## config.mk

```make
export PLATFORM = asap7
export DESIGN_NAME = sn74ls_serial_rx
export DESIGN_NICKNAME = d
export VERILOG_FILES = /design/src/rtl/sn74ls_serial_rx.sv
export SDC_FILE = /design/constraint.sdc
export NUM_CORES = 1
export LEC_CHECK = 0
export ABC_AREA = 1
export BUFFER_PORTS_ARGS = -buffer_cell BUFx4_ASAP7_75t_R
export CAP_MARGIN = 10
export CORE_MARGIN = 1
export CORE_UTILIZATION = 55
export CORNER = BC
export CTS_CLUSTER_SIZE = 14
export DETAILED_ROUTE_END_ITERATION = 6
export HOLD_SLACK_MARGIN = 15.0
export PLACE_DENSITY = 0.89
export SYNTH_ARGS = -nofsm -noshare
export SYNTH_HDL_FRONTEND = slang
export SYNTH_SLANG_ARGS = --single-unit
```

## constraint.sdc

```tcl
# times in ps, capacitances in fF
create_clock -name clk -period 238 [get_ports clk]
set_clock_uncertainty 20 [all_clocks]
set_input_delay 71.4 -clock clk [delete_from_list [all_inputs] [get_ports clk]]
set_output_delay 71.4 -clock clk [all_outputs]
set_load 2 [all_outputs]
```

## src/rtl/sn74ls_serial_rx.sv

```systemverilog
// Serial frame receiver: start bit, WIDTH data bits MSB first, optional parity, stop bit.
// Optional parity slot enabled by defining SN74LS_SERIAL_RX_PARITY_EN.
module sn74ls_serial_rx #(
  parameter int WIDTH = 8
) (
  input  logic             clk,
  input  logic             clr,
  input  logic             en,
  input  logic             ser,
  output logic [WIDTH-1:0] q,
  output logic             rdy,
  output logic             ferr,
  output logic             busy,
  output logic             perr
);

  localparam int CW = $clog2(WIDTH);

  typedef enum logic [1:0] {
    IDLE = 2'd0,
    DATA = 2'd1,
    STOP = 2'd2
`ifdef SN74LS_SERIAL_RX_PARITY_EN
    ,
    PAR  = 2'd3
`endif
  } state_t;

  state_t           state;
  state_t           state_n;
  logic [CW-1:0]    cnt;
  logic [WIDTH-1:0] sr;
  logic             load;
  logic             frame_err;
  logic             start;
  logic             shift;
  logic             par_calc;

  function automatic logic odd_parity(input logic [WIDTH-1:0] d, input logic p);
    return (^d) ^ p;
  endfunction

`ifdef SN74LS_SERIAL_RX_PARITY_EN
  logic par_bit;
  logic perr_r;

  always_ff @(posedge clk) begin
    if (!clr) begin
      par_bit <= 1'b0;
      perr_r  <= 1'b0;
    end else begin
      if (en && state == PAR) par_bit <= ser;
      perr_r <= load & par_calc;
    end
  end

  assign par_calc = odd_parity(sr, par_bit);
  assign perr     = perr_r;
`else
  assign par_calc = 1'b0;
  assign perr     = 1'b0;
`endif

  // Next-state logic; nothing advances on edges without the bit strobe.
  always_comb begin
    state_n   = state;
    load      = 1'b0;
    frame_err = 1'b0;
    start     = 1'b0;
    shift     = 1'b0;
    if (en) begin
      case (state)
        IDLE: begin
          if (ser == 1'b0) begin
            state_n = DATA;
            start   = 1'b1;
          end
        end
        DATA: begin
          shift = 1'b1;
          if (cnt == CW'(WIDTH - 1)) begin
`ifdef SN74LS_SERIAL_RX_PARITY_EN
            state_n = PAR;
`else
            state_n = STOP;
`endif
          end
        end
`ifdef SN74LS_SERIAL_RX_PARITY_EN
        PAR: state_n = STOP;
`endif
        STOP: begin
          state_n = IDLE;
          if (ser) load = 1'b1;
          else     frame_err = 1'b1;
        end
        default: state_n = IDLE;
      endcase
    end
  end

  always_ff @(posedge clk) begin
    if (!clr) begin
      state <= IDLE;
      cnt   <= '0;
      sr    <= '0;
      q     <= '0;
      rdy   <= 1'b0;
      ferr  <= 1'b0;
    end else begin
      state <= state_n;
      rdy   <= load;
      ferr  <= frame_err;
      if (start) cnt <= '0;
      if (shift) begin
        sr  <= {sr[WIDTH-2:0], ser};
        cnt <= cnt + 1'b1;
      end
      if (load) q <= sr;
    end
  end

  assign busy = (state != IDLE);

endmodule
```

== Word-level counts from Yosys, hierarchy flattened ==
Cells that the tools add are included.
Widths: inputs -> output; s select.
Operators by class
  add/sub/neg operators: 1
  eq/ne operators: 5
  multiplexer cells: 13
  reductions and logical operators: 5
Operator list (number)
  $mux 1: 8
  $mux 3: 2
  $reduce_and 3->1: 2
  $mux 2: 2
  $ne 2x2->1 const B: 2
  $pmux 2 s2: 1
  $reduce_bool 2->1: 2
  $add 3x1->3 const B: 1
  $eq 3x3->1 const B: 1
  $eq 2x1->1 const B: 1
  $eq 2x2->1 const B: 1
  $logic_not 2->1: 1
Storage, ports and cells
  register bits after elaboration: 23
  input bits: 4
  output and inout bits: 12
  word-level logic and storage cells: 30

== Depth between registers and ports, before layout ==
Gate-level depths: netlist (run 1).
  word-level depth: 5
  depth in mapped cells: 6
  mapped depth without buffers: 5

== Least setup slack after synthesis (run 1) ==
No wires, ideal clock.
  path kind: input -> register
  start: in en
  end: reg q[2]
  library setup time: 15.0 ps
  data arrival time: 146.9 ps
  required time: 203.0 ps
  setup slack: 56.1 ps
  stages: 6
  path buffers: 1
  cells stage by stage: INVx3 > NOR2x2 > NAND2x2 > BUFx6f > AOI21x1 > OA21x2
Between the ends
  longest elaborated chain between the ends: 1
Ends and longest elaborated chain
  start, declared: line 8  | input logic en,
  $mux 1: line 71  | if (en) begin
  end signal, assigned: line 119  | if (load) q <= sr;
  end, declared: line 10  | output logic [WIDTH-1:0] q,
No other way between the ends.
A chain may end at the register's enable or synchronous reset.

== Worst setup path after layout (run 1) ==
  start: reg state[1]
  end: out busy
Between the ends
  longest elaborated chain between the ends: 1
Ends and longest elaborated chain
  start, declared: line 29  | state_t state;
  start signal, assigned: line 111  | state <= state_n;
  $reduce_bool 2->1: line 123  | assign busy = (state != IDLE);
  end, declared: line 13  | output logic busy,
No other way between the ends.

==> impl_metrics.tcl, run 1 <==
set metrics [dict create \
    critPathMaxFanout 6 \
    max-slew-margin-rel 0.803 \
    ys_seq_elements 23 \
    status "finished, final reports clean" \
    vias_per_cell 5.44 \
    core_area_um2 26.9 \
    ant_nets 0 \
    clk_latency_ps 35 \
    clock_tree.buffer_depth 2 \
    cts_setup_buffers 0 \
    powerDensity_mw_per_mm2 14100 \
    io_pins 16 \
    netlist_instances 120 \
    worstPathArrival_ps 135 \
    syn-num-nets 124 \
    finalWirelength_um 199 \
    seqCellArea_um2 6.71 \
    initial_core_util 0.569 \
    cts_tree "done" \
    p_switching_mw 0.0660 \
    cp_slowest_cell "DFFHQNx1" \
    cts_hold_buf 0 \
    grt_pass1_vias 896 \
    path_class "flip-flop to output port" \
    hold_class "flip-flop to flip-flop" \
    tightest_slew_ps 63.1 \
    grt.overflow.total 0 \
    clkTransAtPathRegs_ps 27 \
    root_buffer "BUFx2" \
    dr_total_vias 941 \
    swShare 0.263 \
    power_mw 0.251 \
    setup_tns_ps 0 \
    gp_congestion 0.478 \
    route.detailed.drc 0 \
    first_pass_iters 2 \
    drv_slew 0 \
    dp_hpwl_um 161 \
    rsz0062_at_grt "false" \
    die_h_um 7.27 \
    n_antenna_cell 0 \
    comb_power_share 0.118 \
    drtIter0Drc 24 \
    cts_buffers 3 \
    p_clk_frac 0.261 \
    syn_area_per_cell_um2 0.127 \
    crit_chain "NAND2x1 > BUFx4" \
    p_int_mw 0.185 \
    die-area_um2 52.9 \
    min_period_ps 226 \
    grt_pass1_wl_um 355 \
    cp_data_required_time_ps 147 \
    grt.total_usage 0.0521 \
    power_frac_seq 0.620 \
    cts_resized 0 \
    cts_max_level 1 \
    ys_seq_area_frac 0.439 \
    portBuffers 14 \
    rows 19 \
    cap_viol_max_count 0 \
    dieWidth_um 7.27 \
    nets 140 \
    area_growth_syn_to_layout_pct 16.3 \
    finalSetupViolCount 0 \
    grt_max_degree 18 \
    wl_per_cell_um 1.15 \
    clock.fmax_mhz 4420 \
    peakVddDrop_uv 6300 \
    worstSetupStartpointType "flip-flop" \
    rrSetupSlack_ps 60 \
    slowest_delay_ps 60 \
    drive_above_1_share 0.274 \
    synth.distinct_cells 20 \
    syn_area_um2 15.3 \
    leakagePower_nw 10.3 \
    hold_viol 0 \
    post-route-period-util 0.950 \
    yosysWarnings 1 \
    cts.sinks 23 \
    whs_ps 16.8 \
    multi_input_area_um2 6.79 \
    endpoint_kind "output port" \
    fillers 137 \
]
-- cells by family after synthesis --
kind of cell | after synthesis | synth area share
xor gates and xnor gates | 1 | 0.0105
AOI/OAI and AO/OA | 43 | 0.302
and+or+nand+nor | 20 | 0.132
other | 1 | 0.00286
buffers and inverters | 32 | 0.114
DFF | 23 | 0.439
-- per-stage QoR --
stage / utilization / instance area, um2 / worst slack (ps) / instances
4_1_cts: 0.661 / 17.8 / 12.1 / 173
3_5_place_dp: 0.651 / 17.5 / 34.6 / 169
6_report: 0.661 / 17.8 / 11.9 / 173
5_1_grt: 0.661 / 17.8 / 6.53 / 173
3_3_place_gp: 0.651 / 17.5 / 36.1 / 169
2_1_floorplan: - / 15.3 / 56.1 / 120
-- flip-flops by register name, indices dropped and copies added, names as in the netlist --
signal  cells
sr          8
q           8
rdy         1
ferr        1
state       2
cnt         3
-- cell type report --
| cell class | instances | share of cell area |
|---|---|---|
| Timing Repair Buffer | 16 | 0.0902 |
| Tap cell | 38 | 0.0623 |
| Inverter | 27 | 0.0689 |
| Clock buffer | 4 | 0.0164 |
| Sequential cell | 23 | 0.377 |
| Multi-Input combinational cell | 64 | 0.382 |
| Tie cell | 1 | 0.00246 |
-- power groups by stage --
stage	Sequential, mW	Clock (mW)	Combinational [mW]
floorplan	0.161	0	0.0243
global placement	0.161	0	0.0293
detailed placement	0.161	0	0.0297
CTS	0.155	0.0659	0.0298
global route	0.156	0.0694	0.0313
finish	0.156	0.0655	0.0297
-- layout by cell type (no fill, tap or decap), types with 2 or more instances in the layout --
| cell | netlist | final |
|---|---|---|
| INVx1 | 25 | 25 |
| DFFHQNx1 | 23 | 23 |
| AOI21x1 | 22 | 22 |
| BUFx4 | 0 | 14 |
| AO21x1 | 9 | 9 |
| OA21x2 | 9 | 9 |
| NAND2x1 | 8 | 8 |
| NOR2x1 | 5 | 5 |
| BUFx2 | 3 | 4 |
| OAI21x1 | 3 | 3 |
| AND2x2 | 2 | 2 |
| BUFx3 | 0 | 2 |
-- per-layer routing --
metal  GRT usage  vias up  routed length [um]
M1             -      401                   -
M4        0.0187       15                  14
M2         0.114      490                  79
M5        0.0291        0                  12
M3        0.0962       35                  92
M7             0        -                   0
M6             0        0                   0
-- synthesized netlist by cell type --
master / count / share of area
AND2x2: 2 / 0.011
AND2x4: 1 / 0.0095
AND4x1: 1 / 0.0067
AO21x1: 9 / 0.052
AOI21x1: 22 / 0.17
BUFx2: 3 / 0.014
BUFx6f: 2 / 0.019
DFFHQNx1: 23 / 0.44
INVx1: 25 / 0.072
INVx2: 1 / 0.0038
INVx3: 1 / 0.0048
NAND2x1: 8 / 0.046
NAND2x2: 1 / 0.0095
NAND3x1: 1 / 0.010
NOR2x1: 5 / 0.029
NOR2x2: 1 / 0.0095
OA21x2: 9 / 0.060
OAI21x1: 3 / 0.023
TIELOx1: 1 / 0.0029
XNOR2x2: 1 / 0.010
-- critical path: cells and delay by family (launching register included) --
family / cells / cell delay (ps)
flops: 1 / 60
buf+inv: 1 / 21
simple gates: 1 / 17
-- final timing paths --
path	start	endpoint	cells after the start
max reg2reg	state[0]	sr[3]	4
min	cnt[2]	cnt[2]	1
max	state[1]	busy	2
min reg2reg	cnt[2]	cnt[2]	1
Power figures use the tool's default switching activity.
==> run 2: changes to the inputs <==
--- a/config.mk
+++ b/config.mk
@@ -5,16 +5,15 @@
 export SDC_FILE = /design/constraint.sdc
 export NUM_CORES = 1
 export LEC_CHECK = 0
-export ABC_AREA = 1
 export BUFFER_PORTS_ARGS = -buffer_cell BUFx4_ASAP7_75t_R
 export CAP_MARGIN = 10
 export CORE_MARGIN = 1
-export CORE_UTILIZATION = 55
+export CORE_UTILIZATION = 51
 export CORNER = BC
 export CTS_CLUSTER_SIZE = 14
 export DETAILED_ROUTE_END_ITERATION = 6
 export HOLD_SLACK_MARGIN = 15.0
-export PLACE_DENSITY = 0.89
+export PLACE_DENSITY = 0.87
 export SYNTH_ARGS = -nofsm -noshare
 export SYNTH_HDL_FRONTEND = slang
 export SYNTH_SLANG_ARGS = --single-unit
==> constraint.sdc (replaced) <==
# times in ps, capacitances in fF
create_clock -name clk -period 202 [get_ports clk]
set_clock_uncertainty 20 [all_clocks]
set_input_delay 50.5 -clock clk [delete_from_list [all_inputs] [get_ports clk]]
set_output_delay 50.5 -clock clk [all_outputs]
set_load 2 [all_outputs]
==> run 2 against run 1 <==
  * Clock power is 16% higher
  * Critical path depth stayed put
  * Highest routed layer unchanged
  * Flip-flop and latch count stayed put
  * Synthesized cell count is 1.7% lower
  * Combinational power is 42% higher
  * Sequential power is 16% higher
  * Largest power group unchanged
==> impl_metrics.tcl, run 2 <==
set metrics [dict create \
    hold_viol 0 \
    grt.overflow.total 0 \
    syn-num-nets 122 \
    ys_seq_elements 23 \
    min_period_ps 183 \
    reg.largest.list "q x8, sr x8, cnt x3" \
    clock.fmax_mhz 5460 \
    status "finished, final reports clean" \
    worstPathArrival_ps 113 \
    hold_path_depth 3 \
    tightest_slew_ps 43.4 \
    dieWidth_um 7.52 \
    rows 20 \
    p_clk_frac 0.254 \
    yosysMostFrequentCell "INVx1" \
    synth_top_area_frac 0.431 \
    die_h_um 7.52 \
    dr_total_vias 1071 \
    grt_max_degree 24 \
    io_pins 16 \
    grt.total_usage 0.0567 \
    dr_wl_m3_um 120 \
    dpl_cell_area_um2 17.3 \
    layout_commonest_cell "INVx1" \
    syn_area_per_cell_um2 0.132 \
    final_cell_mix "INVx1, DFFHQNx1, OR4x1, OA211x2, BUFx4" \
    finalWorstSetupSlack_ps 18.8 \
    gp_congestion 0.487 \
    drtIter0Drc 46 \
    peakVddDrop_uv 8960 \
    nets 137 \
    finalWirelength_um 247 \
    cts.sinks 23 \
    ant_nets 0 \
    clkTransAtPathRegs_ps 26 \
    m4_length_um 16 \
    cts_buffers 3 \
    rrSetupSlack_ps 32 \
    initial_core_util 0.528 \
    async_reset_ff_frac 0 \
    cap_viol_max_count 0 \
    area_growth_syn_to_layout_pct 14.2 \
    setup_tns_ps 0 \
    p_switching_mw 0.0761 \
    synth_xor_xnor_area_share 0 \
    cts_max_level 1 \
    wl_per_cell_um 1.44 \
    synthTopCellsByCount "INVx1, DFFHQNx1, OA211x2, OR4x1, BUFx6f" \
    seqCellArea_um2 6.74 \
    multi_input_area_um2 6.47 \
    die-area_um2 56.6 \
    p_int_mw 0.224 \
    drt-m2-wl_um 94 \
    synth_adder_area_share 0 \
    first_pass_iters 3 \
    top_layer_used "M5" \
    dp_hpwl_um 180 \
    fillers 147 \
    power_mw 0.300 \
    synth.distinct_cells 25 \
    drv_slew 0 \
    hold_path_end "ferr" \
    powerDensity_mw_per_mm2 16900 \
    ys.flop_type "DFFHQNx1" \
    critPathMaxFanout 2 \
    finalSetupViolCount 0 \
    synth_area_leaders "DFFHQNx1, OA211x2, OR4x1" \
    portBuffers 14 \
    rsz0062_at_grt "false" \
    comb_power_share 0.141 \
    r2r-start "state[1]" \
    grt_pass1_wl_um 431 \
    syn_area_um2 15.6 \
    leakagePower_nw 11.4 \
    max-slew-margin-rel 0.864 \
    drive_above_1_share 0.417 \
    finish.utilization 0.603 \
    power_frac_seq 0.605 \
    reg2reg_to "q[7]" \
    yosys.area.top_type "DFFHQNx1" \
    n_antenna_cell 0 \
    hold_class "input port to flip-flop" \
    synth-simple-area-share 0.231 \
    cts_tree "done" \
    clk_latency_ps 35 \
    hold_start "ser" \
    path_class "flip-flop to output port" \
    swShare 0.254 \
    route.detailed.drc 0 \
    grt_pass1_vias 1001 \
    endpoint_kind "output port" \
    root_buffer "BUFx2" \
    cp_data_required_time_ps 132 \
    synth-compound-area-share 0.186 \
    reg2regPathDepth 4 \
    worstSetupStartpointType "flip-flop" \
    ys_seq_area_frac 0.431 \
    clock_tree.buffer_depth 2 \
    yosysWarnings 1 \
    post-place-ws_ps 25.1 \
    vias_per_cell 6.23 \
    synth_comb_area_leader "simple AND/OR/NAND/NOR gates" \
    netlist_instances 118 \
    post-route-period-util 0.907 \
    core_area_um2 29.5 \
    fin_area_um2 17.8 \
]
run 2: kinds of logic (layout without fill, tap and decap cells):
| group | count (synthesis) | in the layout |
|---|---|---|
| buffers and inverters | 35 | 49 |
| AND/OR/NAND/NOR | 36 | 36 |
| AO/OA/AOI/OAI | 23 | 23 |
| flip-flops | 23 | 23 |
| other | 1 | 1 |
run 2: worst max path at each step:
| stage | slack, ps | from | end |
|---|---|---|---|
| final | 19 | state[1] | busy |
| after global placement | 27 | ser | state[0] |
| after CTS | 19 | state[1] | busy |
| after detailed placement | 25 | ser | q[7] |
| after global routing | 13 | state[1] | busy |
| after floorplan | 45 | en | q[0] |
run 2: area by class of cell:
type                            instances  share of cell area
Sequential cell                        23               0.379
Tie cell                                1             0.00246
Clock buffer                            4              0.0164
Inverter                               27              0.0714
Tap cell                               40              0.0657
Timing Repair Buffer                   18               0.100
Multi-Input combinational cell         59               0.365
run 2: worst max-delay path, cell delays in order (launching register included):
cell      delay, ps
DFFHQNx2         47
NAND2x1          11
BUFx4            19
run 2: through the flow:
stage	instances	hold slack, ps
after floorplan	118	25.6
after global placement	166	26.5
after detailed placement	166	26.7
after CTS	172	15.6
after global routing	172	15.4
final	172	17.0
run 2: what timing repair did:
item                                    in CTS  in global routing
setup buffers                                2                  0
hold buffers                                 0                  0
endpoints found under the hold margin        0                  0
gates resized for setup                      2                  0
endpoints found under the setup margin       1                  0
run 2: routing by layer:
| layer | up-vias | track usage |
|---|---|---|
| M1 | 439 | - |
| M2 | 557 | 0.132 |
| M3 | 62 | 0.106 |
| M4 | 13 | 0.00863 |
| M5 | 0 | 0.0323 |
| M6 | 0 | 0 |
| M7 | - | 0 |
run 2: power groups by stage:
stage          registers [mW]  clock network [mW]  logic (mW)
6_report                0.181              0.0763      0.0422
5_1_grt                 0.182              0.0833      0.0440
4_1_cts                 0.181              0.0775      0.0418
3_5_place_dp            0.190                   0      0.0383
3_3_place_gp            0.190                   0      0.0380
2_1_floorplan           0.188                   0      0.0403
==> run 3: changes to the inputs <==
--- a/config.mk
+++ b/config.mk
@@ -7,6 +7,7 @@
 export LEC_CHECK = 0
 export BUFFER_PORTS_ARGS = -buffer_cell BUFx4_ASAP7_75t_R
 export CAP_MARGIN = 10
+export CORE_ASPECT_RATIO = 1.4
 export CORE_MARGIN = 1
 export CORE_UTILIZATION = 51
 export CORNER = BC
==> run 3 against run 2 <==
  * First-iteration DRC count shrank 59%
  * Total power grew 0.54%
  * Final cell count grew 3.5%
  * Core utilization grew 2.6 points
  * Flip-flop and latch count is the same
  * Via count grew 1.8%
  * Die area grew 0.53%
  * Critical endpoint unchanged
  * Worst hold slack lost 1.4 ps
  * Largest power group unchanged
  * Combinational power is essentially flat
  * Critical path depth is the same
  * Final area grew 0.99%
==> impl_metrics.tcl, run 3 (synthesis gave the netlist of run 2 again) <==
set metrics [dict create \
    post-route-period-util 0.907 \
    cp_slowest_cell "DFFHQNx2" \
    rsz0062_at_grt "false" \
    reg.largest.list "q x8, sr x8, cnt x3" \
    clock_tree.buffer_depth 2 \
    status "finished, final reports clean" \
    path_class "flip-flop to output port" \
    die-area_um2 56.9 \
    max-slew-margin-rel 0.867 \
    hold_class "input port to flip-flop" \
    grt_max_degree 24 \
    dieWidth_um 6.67 \
    cpLargestDelayFamily "flip-flops" \
    drv_slew 0 \
    area_growth_syn_to_layout_pct 15.3 \
    gp_congestion 0.503 \
    initial_core_util 0.546 \
    cp.buffers_inverters 1 \
    drt-m2-wl_um 85 \
    cap_viol_max_count 0 \
    portBuffers 14 \
    powerDensity_mw_per_mm2 16800 \
    drive_above_1_share 0.417 \
    finalSetupViolCount 0 \
    final_cell_mix "INVx1, DFFHQNx1, OR4x1, OA211x2, BUFx4" \
    dr_total_vias 1090 \
    cts_hold_buf 0 \
    peakVddDrop_uv 8600 \
    grt_pass1_vias 1054 \
    grt.overflow.total 0 \
    root_buffer "BUFx2" \
    die_h_um 8.53 \
    ant_nets 0 \
    grt.total_usage 0.0600 \
    vias_per_cell 6.12 \
    io_pins 16 \
    tightest_slew_ps 42.6 \
    wl_per_cell_um 1.41 \
    finalWirelength_um 251 \
    cts_buffers 3 \
    endpoint_kind "output port" \
    grt_pass1_wl_um 428 \
    cts_tree "done" \
    clkTransAtPathRegs_ps 27 \
    min_period_ps 183 \
    cts.sinks 23 \
    first_pass_iters 2 \
    dp_hpwl_um 192 \
    clk_latency_ps 36 \
    finish.utilization 0.629 \
    setup_tns_ps 0 \
    cts_max_level 1 \
    route.detailed.drc 0 \
    leakagePower_nw 11.4 \
    worstPathArrival_ps 113 \
    rows 23 \
    hold_viol 0 \
    m4_length_um 20 \
    slowest_delay_ps 47 \
    worstSetupStartpointType "flip-flop" \
    critPathMaxFanout 2 \
    layout_commonest_cell "INVx1" \
    crit_chain "NAND2x1 > BUFx4" \
    core_area_um2 28.5 \
    cp_data_required_time_ps 132 \
    clock.fmax_mhz 5460 \
    n_antenna_cell 0 \
    nets 137 \
    dr_wl_m3_um 131 \
    drtIter0Drc 19 \
]
-- run 3: cell counts in the layout (fill, tap and decap cells not counted) --
No cell type changed its count.
-- run 3: timing repair --
| action | in CTS | in global routing |
|---|---|---|
| hold endpoints to repair | 0 | 0 |
| gates resized for setup | 2 | 0 |
| setup endpoints to repair | 1 | 0 |
| setup buffers | 2 | 0 |
-- run 3: stage by stage --
step | std cells | total power, mW | cell area [um2] | worst slack, ps | hold WS, ps
after global routing | 178 | 0.308 | 17.9 | 14.5 | 15.1
after detailed placement | 172 | 0.229 | 17.4 | 26.1 | 27.7
final | 178 | 0.301 | 17.9 | 18.7 | 15.6
after global placement | 172 | 0.228 | 17.4 | 27.5 | 26.6
after floorplan | 118 | 0.228 | 15.6 | 45.2 | 25.6
after CTS | 178 | 0.302 | 17.9 | 18.2 | 15.4
-- run 3: tightest hold or removal path: stages --
cell	delay [ps]
BUFx4	17
OR4x1	12
INVx1	5
-- run 3: layout make-up --
class                           count  area [um2]
Clock buffer                        4       0.292
Fill cell                         164        10.6
Inverter                           27        1.27
Multi-Input combinational cell     59        6.47
Sequential cell                    23        6.74
Tap cell                           46        1.34
Tie cell                            1      0.0437
Timing Repair Buffer               18        1.78
-- run 3: worst paths after layout --
check	start	to	slack, ps	cells after the start
setup / recovery	state[1]	busy	19	2
hold reg to reg	cnt[2]	cnt[2]	28	2
hold / removal	ser	ferr	16	3
setup reg to reg	state[0]	sr[4]	33	4
-- run 3: power breakdown --
part | internal (mW) | total (mW) | switching [mW] | leakage [nW]
logic | 0.0181 | 0.0422 | 0.0241 | 7.40
clock network | 0.0266 | 0.0778 | 0.0512 | 0.174
registers | 0.179 | 0.181 | 0.00235 | 3.86
-- run 3: metal layers --
layer  track usage  up-vias  share of wire
M1               -      439              -
M2           0.115      577           0.34
M3           0.124       61           0.52
M4          0.0236       13          0.080
M5          0.0307        0          0.052
M6               0        0              0
M7               0        -              0
